**src/rtl/branch_resolve_ctrl.sv**
```systemverilog
// Branch resolution sequencer.
// Takes one branch op from decode, waits for its register operand, evaluates
// the zero / positive / negative condition and then either redirects the PC
// and flushes the front end (taken) or simply releases the pipeline (not
// taken). Keeps saturating taken / not-taken statistics.
module branch_resolve_ctrl #(
    parameter int DATA_W       = 16,
    parameter int ADDR_W       = 16,
    parameter int FLUSH_CYCLES = 2
) (
    input  logic              clk,
    input  logic              rst_n,
    input  logic              br_valid,
    output logic              br_ready,
    input  logic [3:0]        br_func,
    input  logic [ADDR_W-1:0] br_target,
    input  logic              opnd_valid,
    input  logic [DATA_W-1:0] opnd_data,
    input  logic              br_cancel,
    output logic              stall,
    output logic              redirect_valid,
    output logic [ADDR_W-1:0] redirect_addr,
    output logic              flush,
    output logic              illegal_func,
    output logic [15:0]       taken_cnt,
    output logic [15:0]       ntaken_cnt
);

    // Controller states.
    localparam logic [1:0] IDLE      = 2'd0;
    localparam logic [1:0] WAIT_OPND = 2'd1;
    localparam logic [1:0] RESOLVE   = 2'd2;
    localparam logic [1:0] FLUSH     = 2'd3;

    // Condition codes understood by the controller.
    localparam logic [3:0] FUNC_EQZ = 4'b0000;
    localparam logic [3:0] FUNC_GTZ = 4'b0010;
    localparam logic [3:0] FUNC_LTZ = 4'b0001;

    // The flush counter holds the FLUSH-state cycles still to go; RESOLVE
    // already supplies the first flush cycle, so it is loaded with
    // FLUSH_CYCLES-1.
    localparam int FCNT_W = (FLUSH_CYCLES > 1) ? $clog2(FLUSH_CYCLES) : 1;
    localparam logic [FCNT_W-1:0] FLUSH_LOAD = FCNT_W'(FLUSH_CYCLES - 1);
    localparam logic [FCNT_W-1:0] FCNT_ONE   = FCNT_W'(1);

    localparam logic [15:0] CNT_MAX = 16'hFFFF;

    logic [1:0]        state;
    logic [1:0]        stateNext;
    logic [3:0]        funcQ;
    logic [ADDR_W-1:0] targetQ;
    logic              takenQ;
    logic              illegalQ;
    logic [FCNT_W-1:0] flushCnt;
    logic [15:0]       takenCnt;
    logic [15:0]       ntakenCnt;

    logic              condTaken;
    logic              condLegal;
    logic              resolveFire;

    // RESOLVE only takes effect when an older exception is not cancelling us.
    assign resolveFire = (state == RESOLVE) && !br_cancel;

    // Evaluate the captured condition against the operand arriving this cycle.
    always_comb begin
        // NOTE: every combinational output gets a default before the case so
        // no path leaves it unassigned, which would infer a latch.
        condTaken = 1'b0;
        condLegal = 1'b1;
        case (funcQ)
            FUNC_EQZ: condTaken = (opnd_data == '0);
            FUNC_GTZ: condTaken = !opnd_data[DATA_W-1] && (opnd_data != '0);
            FUNC_LTZ: condTaken = opnd_data[DATA_W-1];
            default:  condLegal = 1'b0;
        endcase
    end

    // Next-state selection; cancel beats an operand arriving in the same cycle.
    always_comb begin
        stateNext = state;
        case (state)
            IDLE: begin
                if (br_valid) begin
                    stateNext = WAIT_OPND;
                end
            end
            WAIT_OPND: begin
                if (br_cancel) begin
                    stateNext = IDLE;
                end else if (opnd_valid) begin
                    stateNext = RESOLVE;
                end
            end
            RESOLVE: begin
                if (br_cancel || !takenQ) begin
                    stateNext = IDLE;
                end else if (FLUSH_CYCLES > 1) begin
                    stateNext = FLUSH;
                end else begin
                    stateNext = IDLE;
                end
            end
            FLUSH: begin
                if (flushCnt <= FCNT_ONE) begin
                    stateNext = IDLE;
                end
            end
            default: stateNext = IDLE;
        endcase
    end

    // State register.
    always_ff @(posedge clk) begin
        // NOTE: sequential state uses non-blocking assignments so every
        // register samples the pre-edge values regardless of block order.
        if (!rst_n) begin
            state <= IDLE;
        end else begin
            state <= stateNext;
        end
    end

    // Capture the branch op at accept time.
    always_ff @(posedge clk) begin
        // NOTE: the captured op is reset as well so a cancelled or reset
        // branch can never leak a stale target or condition into RESOLVE.
        if (!rst_n) begin
            funcQ   <= '0;
            targetQ <= '0;
        end else if (state == IDLE && br_valid) begin
            funcQ   <= br_func;
            targetQ <= br_target;
        end
    end

    // Register the resolved outcome when the operand arrives.
    always_ff @(posedge clk) begin
        if (!rst_n) begin
            takenQ   <= 1'b0;
            illegalQ <= 1'b0;
        end else if (state == WAIT_OPND && opnd_valid && !br_cancel) begin
            takenQ   <= condTaken;
            illegalQ <= !condLegal;
        end
    end

    // Flush-hold counter: loaded on a taken resolve, counts down in FLUSH.
    always_ff @(posedge clk) begin
        if (!rst_n) begin
            flushCnt <= '0;
        end else if (resolveFire && takenQ) begin
            flushCnt <= FLUSH_LOAD;
        end else if (state == FLUSH && flushCnt != '0) begin
            flushCnt <= flushCnt - FCNT_ONE;
        end
    end

    // Saturating taken / not-taken statistics, bumped once per resolve.
    always_ff @(posedge clk) begin
        if (!rst_n) begin
            takenCnt  <= '0;
            ntakenCnt <= '0;
        end else if (resolveFire) begin
            if (takenQ) begin
                if (takenCnt != CNT_MAX) begin
                    takenCnt <= takenCnt + 16'd1;
                end
            end else begin
                if (ntakenCnt != CNT_MAX) begin
                    ntakenCnt <= ntakenCnt + 16'd1;
                end
            end
        end
    end

    // br_ready is also masked by rst_n so decode sees no acceptance while
    // reset is being held, even though the state is already IDLE.
    assign br_ready       = rst_n && (state == IDLE);
    assign stall          = (state != IDLE);
    assign redirect_valid = resolveFire && takenQ;
    assign redirect_addr  = redirect_valid ? targetQ : '0;
    assign flush          = redirect_valid || (state == FLUSH);
    assign illegal_func   = resolveFire && illegalQ;
    assign taken_cnt      = takenCnt;
    assign ntaken_cnt     = ntakenCnt;

endmodule
```
**config.mk**
```make
export PLATFORM = ihp-sg13g2
export DESIGN_NAME = branch_resolve_ctrl
export DESIGN_NICKNAME = d
export VERILOG_FILES = /design/src/rtl/branch_resolve_ctrl.sv
export SDC_FILE = /design/constraint.sdc
export NUM_CORES = 1
export LEC_CHECK = 0
export ABC_AREA = 1
export ABC_CLOCK_PERIOD_IN_PS = 2060
export BUFFER_PORTS_ARGS = -buffer_cell sg13g2_buf_2
export CAP_MARGIN = 20
export CORE_ASPECT_RATIO = 0.8
export CORE_UTILIZATION = 36
export CTS_CLUSTER_DIAMETER = 50
export DETAILED_ROUTE_END_ITERATION = 10
export GPL_TIMING_DRIVEN = 0
export PLACE_DENSITY = 0.61
export SLEW_MARGIN = 20
export SYNTH_ARGS = -nofsm -noshare
export SYNTH_HDL_FRONTEND = slang
export SYNTH_SLANG_ARGS = --single-unit
export TNS_END_PERCENT = 1
```
**constraint.sdc**
```tcl
create_clock -name clk -period 2.06 [get_ports clk]
set_input_delay 0.515 -clock clk [delete_from_list [all_inputs] [get_ports clk]]
set_output_delay 0.515 -clock clk [all_outputs]
set_load 0.01 [all_outputs]
```
After elaboration in Yosys (flattened, before gate mapping)
Cells that the tools add are included.
W data, S select, Z words.

storage, ports and cells
  bits in registers = 56
  bits of input ports = 41
  output and inout port bits = 53
  logic and storage cells = 50

cells by class
  $add $sub $neg = 2
  eq/ne operators = 9
  mux-type cells = 8
  bitwise gates (word level) = 1
  reduce and logical (&&, ||, !) cells = 23

operator list
  cell                     number
  $add A16 B1 Y16 const B  2
  $ne A16 B16 Y1 const B   2
  $logic_not A16 Y1        1
  $mux W16                 1
  $reduce_bool A16 Y1      1
  $logic_and A1 B1 Y1      8
  $mux W2                  4
  $pmux W2 S4              1
  $reduce_and A3 Y1        2
  $eq A2 B2 Y1 const B     2
  $eq A4 B1 Y1 const B     1
  $eq A4 B2 Y1 const B     1
  $logic_not A1 Y1         4
  $logic_not A4 Y1         1
  $ne A3 B3 Y1 const B     1
  $pmux W1 S3              1
  $reduce_or A3 Y1         1
  $eq A2 B1 Y1 const B     1
  $logic_not A2 Y1         1
  $logic_or A1 B1 Y1       2
  $ne A2 B2 Y1 const B     1
  $reduce_and A2 Y1        1
  $reduce_bool A2 Y1       1
  $mux W1                  1
  $not A1 Y1               1

Longest topological paths before layout
Gate-level depths: netlist (run 1).

  depth in word-level cells = 4
  gate-level depth with buffers = 11
  gate-level depth less buffers = 11

Least setup slack after synthesis (run 1)
No wires, ideal clock.

  path type = input to output
  start = in br_cancel
  end = out redirect_addr[10]
  data arrival time = 1.404 ns
  slack = 0.141 ns
  stages on the path = 4
  path through = nor4_1 inv_1 buf_1 nor2_1

between the ends
  cells in the longest elaborated chain, start to end = 4

ends and longest elaborated chain
  what                 line  RTL
  start, declared      19    input logic br_cancel,
  $logic_not A1 Y1     64    assign resolveFire = (state == RESOLVE) && !br_cancel;
  $logic_and A1 B1 Y1  64
  $logic_and A1 B1 Y1  182   assign redirect_valid = resolveFire && takenQ;
  $mux W16             183   assign redirect_addr = redirect_valid ? targetQ : '0;
  end, declared        22    output logic [ADDR_W-1:0] redirect_addr,

Every way passes these cells.

Worst setup path after layout (run 1)
  start = reg takenCnt[2], in the netlist taken_cnt[2]
  end = reg takenCnt[7], in the netlist taken_cnt[7]

between the ends
  cells in the longest elaborated chain, start to end = 2
  elaborated cells between the ends (all ways) = 3
  classes of those cells = 1 x add/sub; 1 x eq/ne; 1 x reduce/logical

ends and longest elaborated chain
  what                                                                     line  RTL
  start, declared                                                          56    logic [15:0] takenCnt;
  start signal, assigned                                                   168   takenCnt <= takenCnt + 16'd1;
  parallel branches: the longest is 2 deep, another holds $add A16 B1 Y16  n/a

Several ways; the timed one is not identified.
A chain may end at the register's enable or synchronous reset.

==> results of run 1 <==
==> power by group through the flow <==
| stage | Clock, mW | Sequential [mW] | Combinational, mW |
|---|---|---|---|
| 2_1_floorplan | 0 | 1.54 | 0.0739 |
| 3_3_place_gp | 0 | 1.54 | 0.122 |
| 3_5_place_dp | 0 | 1.54 | 0.130 |
| 4_1_cts | 0.408 | 1.52 | 0.131 |
| 5_1_grt | 0.445 | 1.52 | 0.150 |
| 6_report | 0.390 | 1.52 | 0.132 |
==> timing repair <==
item / CTS / global route
pin swaps: 3 / 3
gates resized for setup: 3 / 4
setup buffers: 2 / 15
setup endpoints to repair: 26 / 18
==> area by class of cell <==
cell class,instances,share of cell area [%]
Buffer,14,1.74
Clock buffer,9,1.90
Inverter,61,4.86
Multi-Input combinational cell,225,30.0
Sequential cell,56,39.9
Tie cell,56,5.91
Timing Repair Buffer,124,15.7
==> sequential cells by signal, indices dropped and copies added (netlist names) <==
register and flops:
ntaken_cnt 16, state 2, funcQ 4, illegalQ 1, takenQ 1, targetQ 16
taken_cnt 16
==> through the flow <==
step	instances	instance area [um2]	utilization (%)	setup WS, ns	TNS [ns]
after CTS	530	6760	47.5	0.0279	0
final	545	6870	48.3	0.0918	0
after global routing	545	6870	48.3	-0.0600	-0.154
after detailed placement	519	6600	46.4	-0.565	-7.89
after global placement	504	6490	45.6	-0.514	-6.60
after floorplan	412	5650	-	0.141	0
==> final timing paths <==
kind         cells after the start          from  slack (ns)            to
max reg2reg                     20  taken_cnt[2]        0.09  taken_cnt[7]
max                             20  taken_cnt[2]        0.09  taken_cnt[7]
min reg2reg                      2      funcQ[3]        0.29      funcQ[3]
min                              2      funcQ[3]        0.29      funcQ[3]
==> logic make-up (layout without fill, tap and decap cells) <==
family,after synthesis,in the layout,synth area share [%]
buf+inv,75,208,8.60
flops,56,56,52.2
simple gates,138,138,22.5
compound gates,81,81,14.9
other cells,1,56,0.138
xor+xnor,6,6,1.66
==> tightest hold or removal path, stage by stage, from the launching register on <==
cell	delay, ns
dfrbpq_1	0.18
inv_1	0.03
a21oi_1	0.05
==> cell usage in the layout, fill, tap and decap left out, drive strengths merged <==
cell type and count:
buf 147, inv 61, tiehi 56, dfrbpq 56, a21oi 46, nor2 43, nand2 39, o21ai 30
nand3 15, nor3 14, nor4 8, nand4 6, xnor2 6, nor2b 5, and2 4, a221oi 4
nand2b 3, a22oi 1, and3 1
==> metal layers <==
metal / track usage, % / share of wire, % / up-vias
Metal3: 11.4 / 47 / 30
Metal5: 0 / 0.15 / -
Metal1: - / - / 1525
Metal4: 0 / 1.3 / 2
Metal2: 14.9 / 51 / 1159
==> impl_metrics.env, run 1 <==
export IMPL_status="finished clean"
export IMPL_grt_pass1_vias=2826
export IMPL_power_switching_uw=319
export IMPL_grt_pass1_wl_mm=17.6
export IMPL_yosysTopAreaCell="dfrbpq_1"
export IMPL_endpoint_kind="register"
export IMPL_multi_input_area_um2=2060
export IMPL_drv_fanout=0
export IMPL_crit_buf_inv=15
export IMPL_seqPwrFrac_pct=74.5
export IMPL_io_pins=94
export IMPL_cpPeakStageDelay_ns=0.24
export IMPL_numCtsBuffers=9
export IMPL_slew_headroom_pct=89.2
export IMPL_drv_cap=0
export IMPL_synthCells=357
export IMPL_cp_arrival_ns=2.08
export IMPL_wire_per_inst_um=21.3
export IMPL_clock_latency_ns=0.23
export IMPL_fp_row_count=28
export IMPL_intPower_mw=1.72
export IMPL_hold_viol=0
export IMPL_cts_sinks=56
export IMPL_htree_levels=3
export IMPL_p_comb_share_pct=6.4
export IMPL_ys_flop_type="dfrbpq_1"
export IMPL_p_leak_nw=482
export IMPL_dieArea_um2=24300
export IMPL_whs_ns=0.293
export IMPL_metal4_length_um=156
export IMPL_wl_metal3_mm=5.49
export IMPL_cts_path_max_buffers=2
export IMPL_critical_path_cell_chain="inv_1, nor3_2, nand4_1, buf_2, buf_1, buf_1, buf_1, buf_1, buf_1, buf_1, buf_1, buf_1, buf_1, buf_1, buf_1, buf_1, buf_1, xnor2_1, nand3_1, a21oi_2"
export IMPL_syn_area_per_cell_um2=14.7
export IMPL_post_drt_via_cell_ratio=4.98
export IMPL_tritoncts="built"
export IMPL_min_path_type="register to register"
export IMPL_ir_drop_mv=2.37
export IMPL_setup_viol=0
export IMPL_wirelength_mm=11.6
export IMPL_power_total_mw=2.04
export IMPL_ys_seq_area_share_pct=52.2
export IMPL_period_share_pct=95.5
export IMPL_grt_overflow=0
export IMPL_yosys_warnings=1
export IMPL_die_y_um=143
export IMPL_hold_buffers=0
export IMPL_finalMaxSlewViolations=0
export IMPL_p_clk_share_pct=19.1
export IMPL_drive_above_1_share_pct=22.9
export IMPL_p_per_area_nw_per_um2=297
export IMPL_netSwitchingFraction_pct=15.6
export IMPL_synth_commonest_cells="inv_1, dfrbpq_1, nor2_1"
export IMPL_crit_fanout=4
export IMPL_cpMaxStageDelayCell="dfrbpq_1"
export IMPL_max_freq_mhz=508
export IMPL_fin_crit_ns=1.97
export IMPL_drt_iter0_drc=135
export IMPL_drt_pass1_iterations=4
export IMPL_synth_most_common_cell="inv_1"
export IMPL_start_kind="register"
export IMPL_gp_congestion=0.553
export IMPL_synthTopCellsByArea="dfrbpq_1, a21oi_1, inv_1"
export IMPL_skew_ns=0.00520
export IMPL_post_dp_hpwl_mm=9.20
export IMPL_drc=0
export IMPL_yosysUniqueCellTypes=24
export IMPL_antenna_found_initial=0
export IMPL_dieWidth_um=170
export IMPL_cpMostUsedCell="buf_1"
export IMPL_ant_nets=0
export IMPL_start_util_pct=36.9
export IMPL_grt_use_total_pct=6.48
export IMPL_io_buffers=92
export IMPL_nWellTaps=0
export IMPL_nFillCells=884
export IMPL_metal2Wirelength_mm=5.95
export IMPL_synth_seq_cells=56
export IMPL_synth_area_um2=5250
export IMPL_cts_clk_slew_worst_paths_ns=0.05
export IMPL_final_seq_area_um2=2750
export IMPL_grt_max_degree=9
export IMPL_tightest_slew_ns=0.270
export IMPL_coreArea_um2=14200
export IMPL_diodes=0
export IMPL_cp_top_family="buffers and inverters"
export IMPL_layout_nets=588
export IMPL_yosysTopAreaCellShare_pct=52.2
export IMPL_root_buffer="buf_4"
export IMPL_area_growth_pct=30.8
export IMPL_num_vias=2716
export IMPL_crit_type="register to register"
export IMPL_cp_required_ns=2.17
No activity file was read; power rests on OpenSTA's default activity.
==> run 2, diff against run 1 <==
- ABC_CLOCK_PERIOD_IN_PS: 2060 -> 2350
- clock period: 2.06 -> 2.35 ns (I/O delays scaled with it)
==> run 2 against run 1 <==
Effect of this change: sequential power decreased by 13%; utilization decreased by 0.74 points; non-clock buffer count decreased by 14; largest cell class unchanged.
==> impl_metrics.env, run 2 (synthesis results as in run 1) <==
export IMPL_grt_overflow=0
export IMPL_fin_crit_ns=2.12
export IMPL_holdPathEnd="funcQ[3]"
export IMPL_start_util_pct=36.9
export IMPL_crit_buf_inv=6
export IMPL_dieWidth_um=170
export IMPL_setup_viol=0
export IMPL_num_vias=2645
export IMPL_grt_pass1_vias=2818
export IMPL_hold_buffers=0
export IMPL_numCtsBuffers=9
export IMPL_diodes=0
export IMPL_period_share_pct=90.3
export IMPL_area_growth_pct=28.8
export IMPL_power_total_mw=1.79
export IMPL_nWellTaps=0
export IMPL_crit_fanout=8
export IMPL_fp_row_count=28
export IMPL_cp_top_family="buffers and inverters"
export IMPL_whs_ns=0.293
export IMPL_dpl_cell_area_um2=6600
export IMPL_layout_setup_ws_ns=0.228
export IMPL_hold_viol=0
export IMPL_die_y_um=143
export IMPL_final_common_cell="buf_2"
export IMPL_wire_per_inst_um=21.5
export IMPL_r2r_end="taken_cnt[13]"
export IMPL_ant_nets=0
export IMPL_io_buffers=92
export IMPL_cts_clk_slew_worst_paths_ns=0.05
export IMPL_post_dp_hpwl_mm=9.20
export IMPL_ir_drop_mv=2.19
export IMPL_tightest_slew_ns=0.270
export IMPL_grt_use_total_pct=6.47
export IMPL_grt_max_degree=9
export IMPL_drv_fanout=0
export IMPL_drive_above_1_share_pct=22.6
export IMPL_metal4_length_um=183
export IMPL_drc=0
export IMPL_fin_area_um2=6770
export IMPL_post_drt_via_cell_ratio=4.98
export IMPL_rrSetupSlack_ns=0.29
export IMPL_tritoncts="built"
export IMPL_drt_iter0_drc=134
export IMPL_holdPathStages=2
export IMPL_clock_latency_ns=0.23
export IMPL_critical_path_cell_chain="buf_2, nor4_2, inv_1, buf_2, buf_1, buf_1, nor2_1, buf_2"
export IMPL_crit_type="primary input to output pin"
export IMPL_cpMaxStageDelayCell="nor4_2"
export IMPL_wl_metal3_mm=5.40
export IMPL_cpMostUsedCell="buf_2"
export IMPL_cp_required_ns=1.76
export IMPL_layout_nets=574
export IMPL_gp_congestion=0.553
export IMPL_final_cell_mix="buf_2, inv_1, dfrbpq_1, tiehi, nor2_1"
export IMPL_p_per_area_nw_per_um2=264
export IMPL_coreArea_um2=14200
export IMPL_antenna_found_initial=0
export IMPL_cpPeakStageDelay_ns=0.16
export IMPL_grt_pass1_wl_mm=17.6
export IMPL_min_path_type="register to register"
export IMPL_drv_cap=0
export IMPL_rr_startpoint="taken_cnt[1]"
export IMPL_min_from="funcQ[3]"
export IMPL_start_kind="primary input"
export IMPL_status="finished clean"
export IMPL_worstRegToRegCells=13
export IMPL_metal2Wirelength_mm=5.79
export IMPL_p_leak_nw=487
export IMPL_finalMaxSlewViolations=0
export IMPL_fin_tns_setup_ns=0
export IMPL_htree_levels=3
export IMPL_rsz0062_at_grt="no"
export IMPL_cp_arrival_ns=1.53
export IMPL_dieArea_um2=24300
export IMPL_root_buffer="buf_4"
export IMPL_post_place_ws_ns=-0.420
export IMPL_max_freq_mhz=471
export IMPL_cts_path_max_buffers=2
export IMPL_endpoint_kind="output pin"
export IMPL_slew_headroom_pct=89.2
export IMPL_skew_ns=0.00512
export IMPL_io_pins=94
export IMPL_cts_sinks=56
export IMPL_drt_pass1_iterations=4
export IMPL_wirelength_mm=11.4
==> run 2: cell count changes in the layout (fill, tap and decap cells not counted) <==
cell and delta:
buf_1 -11, buf_4 +1, buf_2 -4, inv_1 +1, dfrbpq_2 -1, inv_2 -1
dfrbpq_1 +1
==> run 2: area by class of cell <==
| class | count | area, um2 |
|---|---|---|
| clock buffers | 9 | 131 |
| plain buffers | 14 | 120 |
| repair buffers | 110 | 974 |
| fillers | 890 | 7460 |
| multi-input cells | 225 | 2060 |
| inverters | 61 | 332 |
| tie cells | 56 | 406 |
| flip-flops and latches | 56 | 2740 |
==> run 2: routing by layer <==
layer   vias to the layer above  share of wire [%]  track usage, %
Metal2                     1121                 51            14.8
Metal3                       25                 47            11.4
Metal4                        2                1.6               0
Metal5                        -               0.15               0
Metal1                     1497                  -               -
==> run 2: worst max path at each step <==
stage | startpoint | to | slack [ns] | depth (start not counted)
detailed placement | br_cancel | redirect_addr[8] | -0.42 | 8
global route | taken_cnt[1] | taken_cnt[12] | 0.04 | 13
finish | br_cancel | redirect_addr[14] | 0.23 | 8
global placement | br_cancel | redirect_addr[14] | -0.37 | 6
CTS | br_cancel | redirect_addr[8] | 0.13 | 8
floorplan | br_cancel | redirect_addr[10] | 0.29 | 4
==> run 2: through the flow <==
step	util, %	instances
3_3_place_gp	45.6	504
4_1_cts	47.4	529
6_report	47.6	531
3_5_place_dp	46.4	519
2_1_floorplan	-	412
5_1_grt	47.6	531
==> run 2: worst register-to-register path, stage delays in order, from the launching register on <==
cell and delay, ns:
dfrbpq_1 0.23, nand2_2 0.10, nor3_2 0.13, nand4_1 0.14
buf_4 0.11, nor3_2 0.12, nand3_1 0.20, nor3_2 0.15
nand3_1 0.17, nand2_2 0.13, buf_8 0.10, buf_1 0.20
nor2b_1 0.08, nor3_2 0.07
==> run 2: power breakdown <==
| part | internal, mW | total (mW) | switching, mW |
|---|---|---|---|
| combinational | 0.0425 | 0.115 | 0.0728 |
| clock | 0.142 | 0.341 | 0.199 |
| sequential | 1.33 | 1.33 | 0.00740 |
==> run 2: repair_timing <==
| item | 4_1_cts | 5_1_grt |
|---|---|---|
| gates resized for setup | 1 | 1 |
| endpoints found under the setup margin | 17 | 9 |
| setup buffers | 1 | 2 |
| pin swaps | 1 | 1 |
==> run 3, diff against run 2 <==
- ABC_AREA: 1 -> unset
==> run 3 against run 2 <==
Effect of this change: non-clock buffer count rose by 6; via count rose by 1.6%; synthesized cell count fell by 9.0%; critical path depth rose by 2; setup slack got worse by 0.042 ns; flip-flop and latch count did not move; clock skew rose by 0.00077 ns; total power fell by 1.3%; clock power barely moved; critical path type unchanged.
==> impl_metrics.env, run 3 <==
export IMPL_use_metal4_pct=0
export IMPL_fin_area_um2=6800
export IMPL_hold_viol=0
export IMPL_grt_util_metal3_pct=10.8
export IMPL_grt_use_total_pct=6.62
export IMPL_skew_ns=0.00589
export IMPL_layout_nets=544
export IMPL_crit_type="primary input to output pin"
export IMPL_drv_fanout=0
export IMPL_gp_congestion=0.594
export IMPL_nFillCells=897
export IMPL_synth_area_um2=5280
export IMPL_fp_row_count=28
export IMPL_ys_seq_area_share_pct=52.0
export IMPL_ir_drop_mv=1.88
export IMPL_status="finished clean"
export IMPL_synthTopCellsByArea="dfrbpq_1, a21oi_1, nand3_1"
export IMPL_synth_commonest_cells="dfrbpq_1, a21oi_1, nand2_1"
export IMPL_yosys_warnings=1
export IMPL_area_growth_pct=28.8
export IMPL_drive_above_1_share_pct=22.8
export IMPL_p_leak_nw=486
export IMPL_coreArea_um2=14300
export IMPL_htree_levels=3
export IMPL_yosysUniqueCellTypes=31
export IMPL_ys_flop_type="dfrbpq_1"
export IMPL_netSwitchingFraction_pct=15.4
export IMPL_wire_per_inst_um=23.0
export IMPL_synth_seq_cells=56
export IMPL_seqPwrFrac_pct=74.8
export IMPL_yosysTopAreaCellShare_pct=52.0
export IMPL_start_kind="primary input"
export IMPL_diodes=0
export IMPL_cts_sinks=56
export IMPL_io_pins=94
export IMPL_start_util_pct=37.0
export IMPL_antenna_found_initial=0
export IMPL_crit_fanout=8
export IMPL_dieArea_um2=24400
export IMPL_io_buffers=93
export IMPL_clock_latency_ns=0.24
export IMPL_yosysTopAreaCell="dfrbpq_1"
export IMPL_grt_pass1_vias=2868
export IMPL_cp_required_ns=1.76
export IMPL_drt_pass1_iterations=4
export IMPL_wirelength_mm=11.5
export IMPL_tightest_slew_ns=0.280
export IMPL_setup_viol=0
export IMPL_grt_max_degree=9
export IMPL_final_cell_mix="buf_2, dfrbpq_1, tiehi"
export IMPL_synthCells=325
export IMPL_tritoncts="built"
export IMPL_numCtsBuffers=9
export IMPL_cts_path_max_buffers=2
export IMPL_use_metal2_pct=16.3
export IMPL_dpl_cell_area_um2=6630
export IMPL_nWellTaps=0
export IMPL_root_buffer="buf_4"
export IMPL_post_dp_hpwl_mm=9.30
export IMPL_die_y_um=143
export IMPL_fin_tns_setup_ns=0
export IMPL_period_share_pct=92.1
export IMPL_p_clk_share_pct=19.4
export IMPL_num_vias=2688
export IMPL_grt_overflow=0
export IMPL_syn_area_per_cell_um2=16.2
export IMPL_power_switching_uw=273
export IMPL_slew_headroom_pct=88.8
export IMPL_drv_cap=0
export IMPL_power_total_mw=1.77
export IMPL_ant_nets=0
export IMPL_drc=0
export IMPL_post_drt_via_cell_ratio=5.37
export IMPL_p_comb_share_pct=5.7
export IMPL_max_freq_mhz=462
export IMPL_endpoint_kind="output pin"
export IMPL_drt_iter0_drc=114
export IMPL_whs_ns=0.299
export IMPL_finalMaxSlewViolations=0
export IMPL_rsz0062_at_grt="no"
export IMPL_grt_pass1_wl_mm=18.2
export IMPL_final_common_cell="buf_2"
export IMPL_fin_crit_ns=2.16
export IMPL_cts_clk_slew_worst_paths_ns=0.05
export IMPL_min_path_type="register to register"
export IMPL_dieWidth_um=170
export IMPL_cp_arrival_ns=1.58
export IMPL_synth_most_common_cell="dfrbpq_1"
export IMPL_p_per_area_nw_per_um2=260
export IMPL_intPower_mw=1.49
export IMPL_grt_busiest_layer="Metal2"
==> run 3: changes by cell type after synthesis, sizes merged, moves of 4 or more <==
cell / change
inv: -46
o21ai: -19
and2: +17
nand3: +14
nor2: -14
a21oi: -8
and3: +6
and4: +6
nand2: -6
nand4: +6
buf: +4
==> run 3: path summary, 6_finish.rpt <==
path | from | to | slack, ns | depth (start not counted)
min | targetQ[12] | targetQ[12] | 0.30 | 2
max | br_cancel | redirect_addr[14] | 0.19 | 10
min reg2reg | targetQ[12] | targetQ[12] | 0.30 | 2
max reg2reg | taken_cnt[2] | taken_cnt[12] | 0.92 | 7
==> run 3: per-stage QoR <==
stage	setup WS [ns]	util, %	instances
floorplan	0.501	-	380
global placement	0.113	45.7	473
detailed placement	-0.117	46.5	488
CTS	0.0178	47.4	497
global route	0.0392	47.6	501
finish	0.185	47.6	501
==> run 3: cell families (layout without fill, tap and decap cells) <==
logic type	count (synthesis)	count (layout)	share of synthesized area (%)
buffers and inverters	33	154	4.57
other	1	56	0.137
and+or+nand+nor	170	170	30.4
AOI/OAI and AO/OA	53	53	9.48
DFF	56	56	52.0
muxes	2	2	0.687
xor gates and xnor gates	10	10	2.75
==> run 3: cell type report <==
type,instances,area [um2],area share [%]
Inverter,15,83.5,1.23
Multi-Input combinational cell,235,2290,33.6
Tie cell,56,406,5.98
Sequential cell,56,2740,40.3
Buffer,18,158,2.32
Clock buffer,9,131,1.92
Timing Repair Buffer,112,991,14.6
==> run 3: what timing repair did <==
item / in CTS / in global routing
setup endpoints to repair: 8 / 8
hold buffers: 0 / 0
cloned: 0 / 0
pin swaps: 0 / 1
resized for setup: 2 / 1
endpoints found under the hold margin: 0 / 0
setup buffers: 0 / 4
==> run 3: power by group through the flow <==
stage / clock network (mW) / logic [mW] / registers (mW)
after global routing: 0.394 / 0.116 / 1.32
after CTS: 0.361 / 0.101 / 1.32
final: 0.343 / 0.101 / 1.32
after global placement: 0 / 0.0930 / 1.34
after detailed placement: 0 / 0.101 / 1.34
after floorplan: 0 / 0.0518 / 1.34
==> run 3: critical path, stage by stage <==
cell and delay, ns:
buf_2 0.09, nor2_2 0.06, nand3_1 0.12, inv_2 0.06, buf_1 0.11, buf_4 0.13, buf_2 0.10, buf_2 0.13
and2_1 0.11, buf_2 0.08
==> run 3: layer usage <==
| layer | vias up | wire [um] |
|---|---|---|
| Metal2 | 1185 | 6200 |
| Metal5 | - | 0 |
| Metal3 | 21 | 5250 |
| Metal1 | 1482 | - |
| Metal4 | 0 | 74 |
